[config.mk]
export PLATFORM = asap7
export DESIGN_NAME = branch_predict_unit
export DESIGN_NICKNAME = d
export VERILOG_FILES = /design/src/rtl/branch_predict_unit.sv
export SDC_FILE = /design/constraint.sdc
export NUM_CORES = 1
export LEC_CHECK = 0
export BUFFER_PORTS_ARGS = -buffer_cell BUFx2_ASAP7_75t_R
export CAP_MARGIN = 40
export CORE_MARGIN = 2.5
export CORE_UTILIZATION = 59
export CORNER = TC
export DETAILED_ROUTE_END_ITERATION = 6
export HOLD_SLACK_MARGIN = 5.0
export PLACE_DENSITY = 0.88
export SYNTH_ARGS = -nofsm -noshare
export SYNTH_HDL_FRONTEND = slang
export SYNTH_SLANG_ARGS = --single-unit
[constraint.sdc]
# times in ps, capacitances in fF
create_clock -name clk -period 1920 [get_ports clk]
set_input_delay 384 -clock clk [delete_from_list [all_inputs] [get_ports clk]]
set_output_delay 384 -clock clk [all_outputs]
set_load 0.5 [all_outputs]
[src/rtl/branch_predict_unit.sv]
// Branch resolver plus 2-bit saturating BHT: lookup combinational, resolve/update/stats one cycle later.
// No backpressure: one execute-stage instruction is accepted every cycle that e_valid is high.
module branch_predict_unit #(
  parameter int         WIDTH      = 32,
  parameter int         BHT_DEPTH  = 16,
  parameter logic [1:0] INIT_STATE = 2'd1,
  parameter int         CNT_W      = 16
) (
  input  logic             clk,
  input  logic             rst,
  input  logic [WIDTH-1:0] f_pc,
  output logic             f_predTaken,
  input  logic             e_valid,
  input  logic [WIDTH-1:0] e_pc,
  input  logic             isBeq,
  input  logic             isBgt,
  input  logic             isUBranch,
  input  logic             isRet,
  input  logic             flagsE,
  input  logic             flagsGT,
  input  logic [WIDTH-1:0] branchTarget,
  input  logic [WIDTH-1:0] op1,
  input  logic             e_predTaken,
  output logic             isBranchTaken,
  output logic [WIDTH-1:0] branchPC,
  output logic             mispredict,
  output logic [WIDTH-1:0] redirectPC,
  output logic [CNT_W-1:0] branchCount,
  output logic [CNT_W-1:0] mispredictCount
);

  localparam int IDX = $clog2(BHT_DEPTH);

  logic [1:0]       bht [BHT_DEPTH];
  logic [IDX-1:0]   fIdx;
  logic [IDX-1:0]   eIdx;
  logic             anyBranch;
  logic             taken;
  logic             isMiss;
  logic             condUpdate;
  logic [WIDTH-1:0] target;
  logic [WIDTH-1:0] nextPC;
  logic             unusedPcBits;

  assign fIdx         = f_pc[IDX+1:2];
  assign eIdx         = e_pc[IDX+1:2];
  assign unusedPcBits = ^{f_pc[WIDTH-1:IDX+2], f_pc[1:0]};

  // No bypass: a same-cycle update is only visible after the edge.
  assign f_predTaken = bht[fIdx][1];

  assign anyBranch  = isBeq | isBgt | isUBranch | isRet;
  assign taken      = isUBranch | isRet | (isBeq & flagsE) | (isBgt & flagsGT);
  assign target     = isRet ? op1 : branchTarget;
  assign nextPC     = taken ? target : e_pc + WIDTH'(4);
  assign isMiss     = e_valid & (taken != e_predTaken);
  assign condUpdate = e_valid & (isBeq | isBgt) & ~isUBranch & ~isRet;

  always_ff @(posedge clk or posedge rst) begin
    if (rst) begin
      for (int i = 0; i < BHT_DEPTH; i++) bht[i] <= INIT_STATE;
    end else if (condUpdate) begin
      if (taken && bht[eIdx] != 2'd3)
        bht[eIdx] <= bht[eIdx] + 2'd1;
      else if (!taken && bht[eIdx] != 2'd0)
        bht[eIdx] <= bht[eIdx] - 2'd1;
    end
  end

  always_ff @(posedge clk or posedge rst) begin
    if (rst) begin
      isBranchTaken   <= 1'b0;
      branchPC        <= '0;
      mispredict      <= 1'b0;
      redirectPC      <= '0;
      branchCount     <= '0;
      mispredictCount <= '0;
    end else begin
      mispredict <= isMiss;
      if (e_valid) begin
        isBranchTaken <= taken;
        branchPC      <= target;
        redirectPC    <= nextPC;
      end
      // Statistics stick at all-ones rather than wrapping.
      if (e_valid && anyBranch && !(&branchCount))
        branchCount <= branchCount + CNT_W'(1);
      if (isMiss && !(&mispredictCount))
        mispredictCount <= mispredictCount + CNT_W'(1);
    end
  end

endmodule

==> flow_summary.toml, run 1 <==
[run_status]
status = "finished, final reports clean"

[global_routing]
grt_max_degree = 71
grt_usage = 0.0984
grt_pass1_vias = 8697
grt_pass1_wl_mm = 4.64
grt.overflow.total = 0

[synthesis]
synthArstFlopShare = 1.00
yosys_warnings = 1
synth_xor_xnor_area_share = 0.0650
yosysUniqueCellTypes = 44
syn-instance-count = 874
syn-cell-area_sq_um = 120
synth-simple-area-share = 0.194
synth_comb_area_leader = "compound AO/OA/AOI/OAI gates"
syn_avg_cell_area_sq_um = 0.137
seq_area_frac_synth = 0.411
synth_compound_area_frac = 0.243
synthAdderAreaFrac = 0
ys.flop_type = "DFFASRHQNx1"
ys_ff_latch = 130

[worst_setup_path]
regToRegSetupSlack_ps = 1433
cp_data_required_time_ps = 1536
crit_type = "in2out"
critPathMaxFanout = 16
worstPathArrival_ps = 562
end_kind = "primary output"
critPathLaunchType = "input port"

[sta]
layout_min_cycle_time_ps = 946
post-route-period-util = 0.492
finalSetupViolations = 0
finalSetupTns_ps = 0
worst_slew_pin_slew_ps = 217
hold_viol = 0
maxSlewViolCount = 0
max_freq_ghz = 1.06
rsz0062_at_grt = "false"
slew_headroom = 0.322
finClkSkew_ps = 5.72

[die]
num_rows = 52
die_h_microns = 19.3
start_util = 0.602
io_pins = 237
core-area_sq_um = 199
die_width_microns = 19.3
die_area_sq_um = 371

[cells_and_area]
fin_nets = 1326
final.fill_count = 993
diodes = 0
post_route_cells_drive_above_1_share = 0.381
fin_area_sq_um = 147
final_cell_mix = "BUFx2, INVx1, DFFASRHQNx1, TIEHIx1, AO21x1"
area_delta_synth_final_pct = 22.3
final_common_cell = "BUFx2"

[clock_tree]
cts_htree_levels = 4
hold_buffers = 0
worstSkewPairLatency_ps = 84
cts_made_buffers = 17
cts_setup_buffers = 0
path_clk_slew_ps = 15
cts_tree = "built"
cts_buffer_depth = 2
cts_resized = 0
root_buffer = "BUFx4"
clock-sinks = 130

[placement]
io_buffers = 208
dp_hpwl_mm = 2.38
gp_congestion = 0.569
place_area_sq_um = 141

[run]
cap_violations = 0

[power]
leakage_nw = 103
internal_power_mw = 0.160
sequentialPowerShare = 0.371
combPwrFrac = 0.287
switchingPower_mw = 0.0829
peakVddDrop_mv = 0.654
p_sw_frac = 0.341
clkPwrFrac = 0.342
p_per_area_mw_per_mm2 = 1660

[routing]
finalWirelength_mm = 3.07
drt-initial-drc-count = 338
first_pass_iters = 4
ant_nets = 0
wl_per_cell_microns = 2.35
route.detailed.drc = 0
detail_route.vias_per_cell = 7.31
vias = 9546

[worst_hold_path]
hold_class = "reg2reg"
-- worst paths after layout --
check,startpoint,cells past startpoint,to
min,branchPC[6],1,branchPC[6]
min reg2reg,branchPC[6],1,branchPC[6]
min in group asynchronous,rst,2,branchPC[0]
max in group asynchronous,rst,4,bht[16]
max,f_pc[2],7,f_predTaken
max reg2reg,bht[1],8,bht[31]
-- layer usage --
metal / GRT usage / up-vias / wire, microns
M1: - / 3485 / -
M3: 0.200 / 855 / 1480
M7: 0 / - / 0
M2: 0.181 / 5061 / 865
M6: 0 / 0 / 0
M4: 0.0646 / 145 / 529
M5: 0.0378 / 0 / 186
-- cell usage after synthesis, types with 5 or more instances --
cell | count | area [sq um]
AND3x1 | 68 | 5.95
AO221x1 | 38 | 5.54
OA211x2 | 39 | 4.55
AO21x1 | 69 | 6.04
AND4x1 | 8 | 0.816
NOR2x1 | 22 | 1.92
DFFASRHQNx1 | 130 | 49.3
OR4x1 | 5 | 0.510
XNOR2x1 | 7 | 1.22
OR2x2 | 12 | 1.05
AO211x2 | 7 | 1.63
AOI21x1 | 20 | 2.33
OR3x1 | 14 | 1.22
AOI22x1 | 15 | 2.19
NAND2x1 | 41 | 3.59
OAI21x1 | 10 | 1.17
BUFx3 | 8 | 0.700
AND2x2 | 59 | 5.16
BUFx2 | 36 | 2.62
XOR2x2 | 11 | 1.76
XNOR2x2 | 30 | 4.81
BUFx4f | 5 | 0.583
INVx1 | 148 | 6.47
OA21x2 | 30 | 3.06
-- kinds of logic after synthesis --
| family | Yosys count |
|---|---|
| simple gates | 252 |
| compound gates | 245 |
| buf+inv | 198 |
| flops | 130 |
| xor+xnor | 48 |
| other cells | 1 |
-- per-stage QoR --
step                worst slack (ps)  power (mW)  hold WS [ps]  instances   util
finish                           974       0.243          56.4       1305  0.736
global route                     966       0.250          58.9       1305  0.736
CTS                              974       0.243          56.6       1305  0.736
detailed placement               974       0.161          57.0       1273  0.706
global placement                 974       0.160          56.8       1272  0.705
floorplan                        978       0.140          55.1       1003      -
-- power groups by stage --
stage,combinational (mW),sequential (mW),clock [mW]
2_1_floorplan,0.0499,0.0903,0
3_3_place_gp,0.0686,0.0911,0
3_5_place_dp,0.0699,0.0914,0
4_1_cts,0.0701,0.0900,0.0832
5_1_grt,0.0735,0.0907,0.0859
6_report,0.0699,0.0901,0.0831
-- final cells by class --
class	count	area, sq um	share of cell area
sequential	130	49.3	0.336
timing repair buffer	216	16.1	0.110
clock buffer	19	3.72	0.0253
tie	130	5.69	0.0387
multi-input combinational	545	60.2	0.410
inverter	148	6.53	0.0445
tap	104	3.03	0.0207
clock inverter	13	2.26	0.0154
-- critical path: stages --
cell     delay [ps]
BUFx2            38
NAND2x1          13
OA211x2          38
OR3x1            29
AND3x1           17
OR2x2            22
BUFx2            18
-- flip-flops by register name (all words and copies together) (netlist names) --
register	cells
bht	32
branchPC	32
redirectPC	32
branchCount	16
mispredictCount	16
isBranchTaken	1
mispredict	1
Power figures use the tool's default switching activity.
==> run 2, diff against run 1 <==
--- a/config.mk
+++ b/config.mk
@@ -8,11 +8,11 @@
 export BUFFER_PORTS_ARGS = -buffer_cell BUFx2_ASAP7_75t_R
 export CAP_MARGIN = 40
 export CORE_MARGIN = 2.5
-export CORE_UTILIZATION = 59
+export CORE_UTILIZATION = 50
 export CORNER = TC
 export DETAILED_ROUTE_END_ITERATION = 6
 export HOLD_SLACK_MARGIN = 5.0
-export PLACE_DENSITY = 0.88
+export PLACE_DENSITY = 0.79
 export SYNTH_ARGS = -nofsm -noshare
 export SYNTH_HDL_FRONTEND = slang
 export SYNTH_SLANG_ARGS = --single-unit
==> constraint.sdc (replaced) <==
# times in ps, capacitances in fF
create_clock -name clk -period 765 [get_ports clk]
set_input_delay 153 -clock clk [delete_from_list [all_inputs] [get_ports clk]]
set_output_delay 153 -clock clk [all_outputs]
set_load 0.5 [all_outputs]
==> run 2 against run 1 <==
Against the previous run:
- combinational power grew to 2.5 times the previous value
- clock power grew to 2.5 times the previous value
- clock skew grew 0.24 ps
- clock-buffer cell count up 1
- register-to-register slack lost 1100 ps
- non-clock buffer count decreased by 2
- power grew to 2.5 times the previous value
- worst hold slack improved by 0.30 ps
- final cell count increased by 0.38%
==> flow_summary.toml, run 2 (synthesis results as in run 1) <==
[run_status]
status = "finished, final reports clean"

[cells_and_area]
final_common_cell = "BUFx2"
reg_top3 = "bht: 32 flops, branchPC: 32 flops, redirectPC: 32 flops"
fin_area_sq_um = 146
final_cells = 1310
diodes = 0
final_cell_mix = "BUFx2, INVx1, DFFASRHQNx1, TIEHIx1, AO21x1"
area_delta_synth_final_pct = 22.0
post_route_cells_drive_above_1_share = 0.380
fin_nets = 1324

[routing]
route.detailed.drc = 0
wl_per_cell_microns = 2.39
drt-initial-drc-count = 338
finalWirelength_mm = 3.13
detail_route.vias_per_cell = 7.23
first_pass_iters = 4
ant_nets = 0
vias = 9471

[placement]
dp_hpwl_mm = 2.44
io_buffers = 208
gp_congestion = 0.559
dp_cells = 1279
place_area_sq_um = 141

[power]
leakage_nw = 103
peakVddDrop_mv = 1.58
p_per_area_mw_per_mm2 = 4160

[worst_setup_path]
crit_type = "in2reg"
critPathMaxFanout = 30
reg2reg_from = "bht[1]"
r2r_end = "bht[6]"
crit_path_end = "bht[6]"
regToRegSetupSlack_ps = 319
worstPathArrival_ps = 585
r2r_cells = 8
critPathLaunchType = "input port"
startpoint = "e_pc[3]"
end_kind = "flop"
cp_data_required_time_ps = 824

[worst_hold_path]
hold_class = "reg2reg"

[sta]
finalSetupTns_ps = 0
maxSlewViolCount = 0
slew_headroom = 0.255
layout_min_cycle_time_ps = 526
worst_slew_pin_slew_ps = 238
rsz0062_at_grt = "false"
finalSetupViolations = 0
hold_viol = 0
finClkSkew_ps = 5.97
max_freq_ghz = 1.90
whs_ps = 56.7
post-route-period-util = 0.688

[die]
die_width_microns = 20.5
core-area_sq_um = 234
die_area_sq_um = 420
start_util = 0.514
die_h_microns = 20.5
num_rows = 56
io_pins = 237

[global_routing]
grt_pass1_wl_mm = 4.70
grt_usage = 0.0890
grt.overflow.total = 0
grt_pass1_vias = 8622
grt_max_degree = 88

[clock_tree]
root_buffer = "BUFx4"
hold_buffers = 0
worstSkewPairLatency_ps = 85
cts_buffer_depth = 2
clock-sinks = 130
cts_htree_levels = 4
path_clk_slew_ps = 15
cts_made_buffers = 17
cts_setup_buffers = 0
cts_resized = 0
cts_tree = "built"

[run]
cap_violations = 0
[run 2: changes by cell type in the layout (fill, tap and decap cells not counted), sizes merged]
cell     delta
BUF         -1
CKINVDC     -1
INV         -1
[run 2: how the worst min path moves through the flow]
| stage | depth (start not counted) | slack [ps] | endpoint | start |
|---|---|---|---|---|
| 4_1_cts | 1 | 57 | branchPC[11] | branchPC[11] |
| 6_report | 1 | 57 | branchPC[18] | branchPC[18] |
| 3_3_place_gp | 1 | 57 | branchPC[18] | branchPC[18] |
| 2_1_floorplan | 1 | 55 | branchPC[11] | branchPC[11] |
| 3_5_place_dp | 1 | 57 | branchPC[11] | branchPC[11] |
| 5_1_grt | 1 | 58 | branchPC[18] | branchPC[18] |
[run 2: metal layers]
metal,routed length (microns),share of wire,track usage
M7,0,0,0
M6,3,0.00096,0
M5,143,0.046,0.0273
M4,527,0.17,0.0651
M3,1490,0.47,0.175
M2,968,0.31,0.170
[run 2: where the power goes]
group | leakage (nW) | internal, mW | switching, mW
Clock | 7.33 | 0.116 | 0.0928
Sequential | 22.2 | 0.202 | 0.0244
Combinational | 73.2 | 0.0890 | 0.0857
[run 2: worst max-delay path, stage by stage]
cell and delay, ps:
BUFx2 57, NOR2x1 67, AO221x1 45, OA22x2 35, NAND3x1 82, BUFx6f 54, AO221x1 41, OA21x2 22
[run 2: stage by stage]
stage               setup slack (ps)  power, mW  utilization
global placement                 179      0.402        0.603
CTS                              256      0.612        0.627
global route                     236      0.629        0.627
floorplan                       91.3      0.352            -
detailed placement               176      0.405        0.603
finish                           239      0.610        0.627
[run 2: area by class of cell]
class | instances | area (sq um)
multi-input combinational | 545 | 60.2
inverter | 148 | 6.53
clock buffer | 20 | 3.98
sequential | 130 | 49.3
tap | 112 | 3.27
fill | 1276 | 87.0
tie | 130 | 5.69
timing repair buffer | 214 | 15.8
clock inverter | 11 | 1.75
==> run 3, diff against run 2 <==
--- a/config.mk
+++ b/config.mk
@@ -5,14 +5,15 @@
 export SDC_FILE = /design/constraint.sdc
 export NUM_CORES = 1
 export LEC_CHECK = 0
+export ABC_AREA = 1
 export BUFFER_PORTS_ARGS = -buffer_cell BUFx2_ASAP7_75t_R
 export CAP_MARGIN = 40
 export CORE_MARGIN = 2.5
-export CORE_UTILIZATION = 50
+export CORE_UTILIZATION = 56
 export CORNER = TC
 export DETAILED_ROUTE_END_ITERATION = 6
 export HOLD_SLACK_MARGIN = 5.0
-export PLACE_DENSITY = 0.79
+export PLACE_DENSITY = 0.83
 export SYNTH_ARGS = -nofsm -noshare
 export SYNTH_HDL_FRONTEND = slang
 export SYNTH_SLANG_ARGS = --single-unit
==> constraint.sdc (replaced) <==
# times in ps, capacitances in fF
create_clock -name clk -period 540 [get_ports clk]
set_input_delay 108 -clock clk [delete_from_list [all_inputs] [get_ports clk]]
set_output_delay 108 -clock clk [all_outputs]
set_load 0.5 [all_outputs]
==> run 3 against run 2 <==
Against the previous run:
- first-iteration DRC count down 25%
- worst setup slack worse by 130 ps
- clock power up 39%
- synthesized cell count up 15%
- global-route usage up 0.90 points
- wire length up 8.1%
- worst hold slack worse by 12 ps
- register-to-register slack worse by 210 ps
- power up 39%
- critical endpoint is now mispredictCount[14]
- largest cell class unchanged
==> flow_summary.toml, run 3 <==
[sta]
finalSetupViolations = 0
slew_headroom = 0.362
hold_viol = 0
whs_ps = 44.7
worst_slew_pin_slew_ps = 204
max_freq_ghz = 2.32
post-route-period-util = 0.798
finalSetupTns_ps = 0
finClkSkew_ps = 6.99
layout_min_cycle_time_ps = 431
maxSlewViolCount = 0
rsz0062_at_grt = "false"

[die]
io_pins = 237
die_width_microns = 20.2
die_area_sq_um = 408
num_rows = 55
die_h_microns = 20.2
start_util = 0.576
core-area_sq_um = 225

[clock_tree]
cts_resized = 0
clock-sinks = 130
cts_setup_buffers = 0
path_clk_slew_ps = 16
cts_made_buffers = 17
worstSkewPairLatency_ps = 86
hold_buffers = 0
cts_tree = "built"
cts_htree_levels = 4
root_buffer = "BUFx4"
cts_buffer_depth = 2

[worst_setup_path]
end_kind = "flop"
r2r_cells = 10
cpMostUsedCell = "NOR2x1"
critPathMaxFanout = 14
r2r_end = "mispredictCount[14]"
reg2reg_from = "mispredictCount[0]"
path_cells = "NOR2x1 -> NAND2x1 -> NOR2x1 -> NAND2x1 -> NOR2x1 -> AND3x2 -> NAND2x1 -> OAI21x1 -> NOR2x1 -> XOR2x2"
max_stage_delay_ps = 75
cp_data_required_time_ps = 604
crit_type = "reg2reg"
worstPathArrival_ps = 495
regToRegSetupSlack_ps = 109
critPathLaunchType = "flop"
slowest_stage = "DFFASRHQNx1"

[worst_hold_path]
hold_path.startpoint = "e_pc[0]"
holdPathEnd = "redirectPC[0]"
whs_path_depth = 3
hold_class = "in2reg"

[placement]
io_buffers = 208
gp_congestion = 0.616
dp_hpwl_mm = 2.70
dp_cells = 1422

[synthesis]
yosysUniqueCellTypes = 37
synthArstFlopShare = 1.00
synth_common_cells = "INVx1, DFFASRHQNx1, NOR2x1"
synth_largest_area_cell = "DFFASRHQNx1"
syn_avg_cell_area_sq_um = 0.128
ys_ff_latch = 130
yosys-top-cells-area = "DFFASRHQNx1, OAI21x1, NOR2x1"
yosysMostFrequentCell = "INVx1"
syn-cell-area_sq_um = 129
yosys_warnings = 1
synth_top_area_frac = 0.381
ys.flop_type = "DFFASRHQNx1"
seq_area_frac_synth = 0.381
syn-instance-count = 1007

[cells_and_area]
area_delta_synth_final_pct = 20.5
final.fill_count = 1204
final_cell_mix = "BUFx2, INVx1, DFFASRHQNx1, TIEHIx1, NOR2x1"
multi_input_area_sq_um = 67.3
fin_nets = 1469
register_area_sq_um = 49.3
final_cells = 1454
fin_util = 0.694
diodes = 0
reg_top3 = "bht: 32 flops, branchPC: 32 flops, redirectPC: 32 flops"
post_route_cells_drive_above_1_share = 0.310
final_common_cell = "BUFx2"

[routing]
ant_nets = 0
detail_route.vias_per_cell = 6.91
finalWirelength_mm = 3.38
first_pass_iters = 6
route.detailed.drc = 0
vias = 10000
drt-initial-drc-count = 252
wl_per_cell_microns = 2.33

[global_routing]
grt_usage = 0.0980
grt_pass1_wl_mm = 5.09
grt_pass1_vias = 9244
grt.overflow.total = 0
grt_max_degree = 72

[power]
peakVddDrop_mv = 2.00
p_per_area_mw_per_mm2 = 5440
leakage_nw = 110

[run_status]
status = "finished, final reports clean"

[run]
cap_violations = 0
-- run 3: changes by cell type in the layout (fill, tap and decap cells not counted), sizes merged, moves of 13 or more --
cell,delta
AO221,-38
AOI22,-13
OA21,+36
INV,+42
OAI22,+18
AND2,-29
AOI21,+15
XNOR2,-30
AND3,-44
OA211,-35
NOR2,+97
OAI21,+95
NAND2,+43
-- run 3: metal layers --
metal / wire [microns] / up-vias / track usage
M3: 1560 / 708 / 0.189
M7: 0 / - / 0
M1: - / 3742 / -
M2: 1110 / 5466 / 0.207
M5: 220 / 0 / 0.0393
M6: 0 / 0 / 0
M4: 487 / 131 / 0.0461
-- run 3: cells by family (layout without fill, tap and decap cells) --
logic type                 Yosys count  count (layout)  share of synthesized area
buffers and inverters              233             441                     0.0978
DFF                                130             130                      0.381
xor gates and xnor gates            30              30                     0.0372
and+or+nand+nor                    301             301                      0.220
AOI/OAI and AO/OA                  311             311                      0.263
adders and majority gates            1               1                    0.00101
other                                1             130                   0.000338
-- run 3: worst max path at each step --
stage / start / to / cells past startpoint
final: mispredictCount[0] / mispredictCount[14] / 10
after global routing: mispredictCount[0] / mispredictCount[14] / 10
after CTS: mispredictCount[0] / mispredictCount[14] / 10
after detailed placement: e_pc[3] / bht[29] / 10
after global placement: e_pc[3] / bht[23] / 10
after floorplan: e_pc[5] / bht[26] / 12
-- run 3: metrics by stage --
step	power [mW]	area, sq um	setup slack (ps)
after global placement	0.561	150	77.3
final	0.848	156	109
after detailed placement	0.565	150	74.7
after floorplan	0.487	135	142
after global routing	0.877	156	95.1
after CTS	0.851	156	113
-- run 3: worst max-delay path: cells and delay by family, from the launching register on --
family          cells  cell delay [ps]
xor+xnor            1               42
flops               1               75
compound gates      1               73
simple gates        8              217
-- run 3: cell type report --
type / instances / share of cell area
clock buffers: 18 / 0.0221
tie cells: 130 / 0.0365
flip-flops and latches: 130 / 0.316
inverters: 186 / 0.0534
repair buffers: 223 / 0.106
multi-input cells: 643 / 0.432
clock inverters: 14 / 0.0124
well taps: 110 / 0.0206
-- run 3: power by group --
part | internal, mW | total, mW | switching, mW
Clock | 0.148 | 0.290 | 0.142
Combinational | 0.112 | 0.257 | 0.145
Sequential | 0.275 | 0.301 | 0.0264
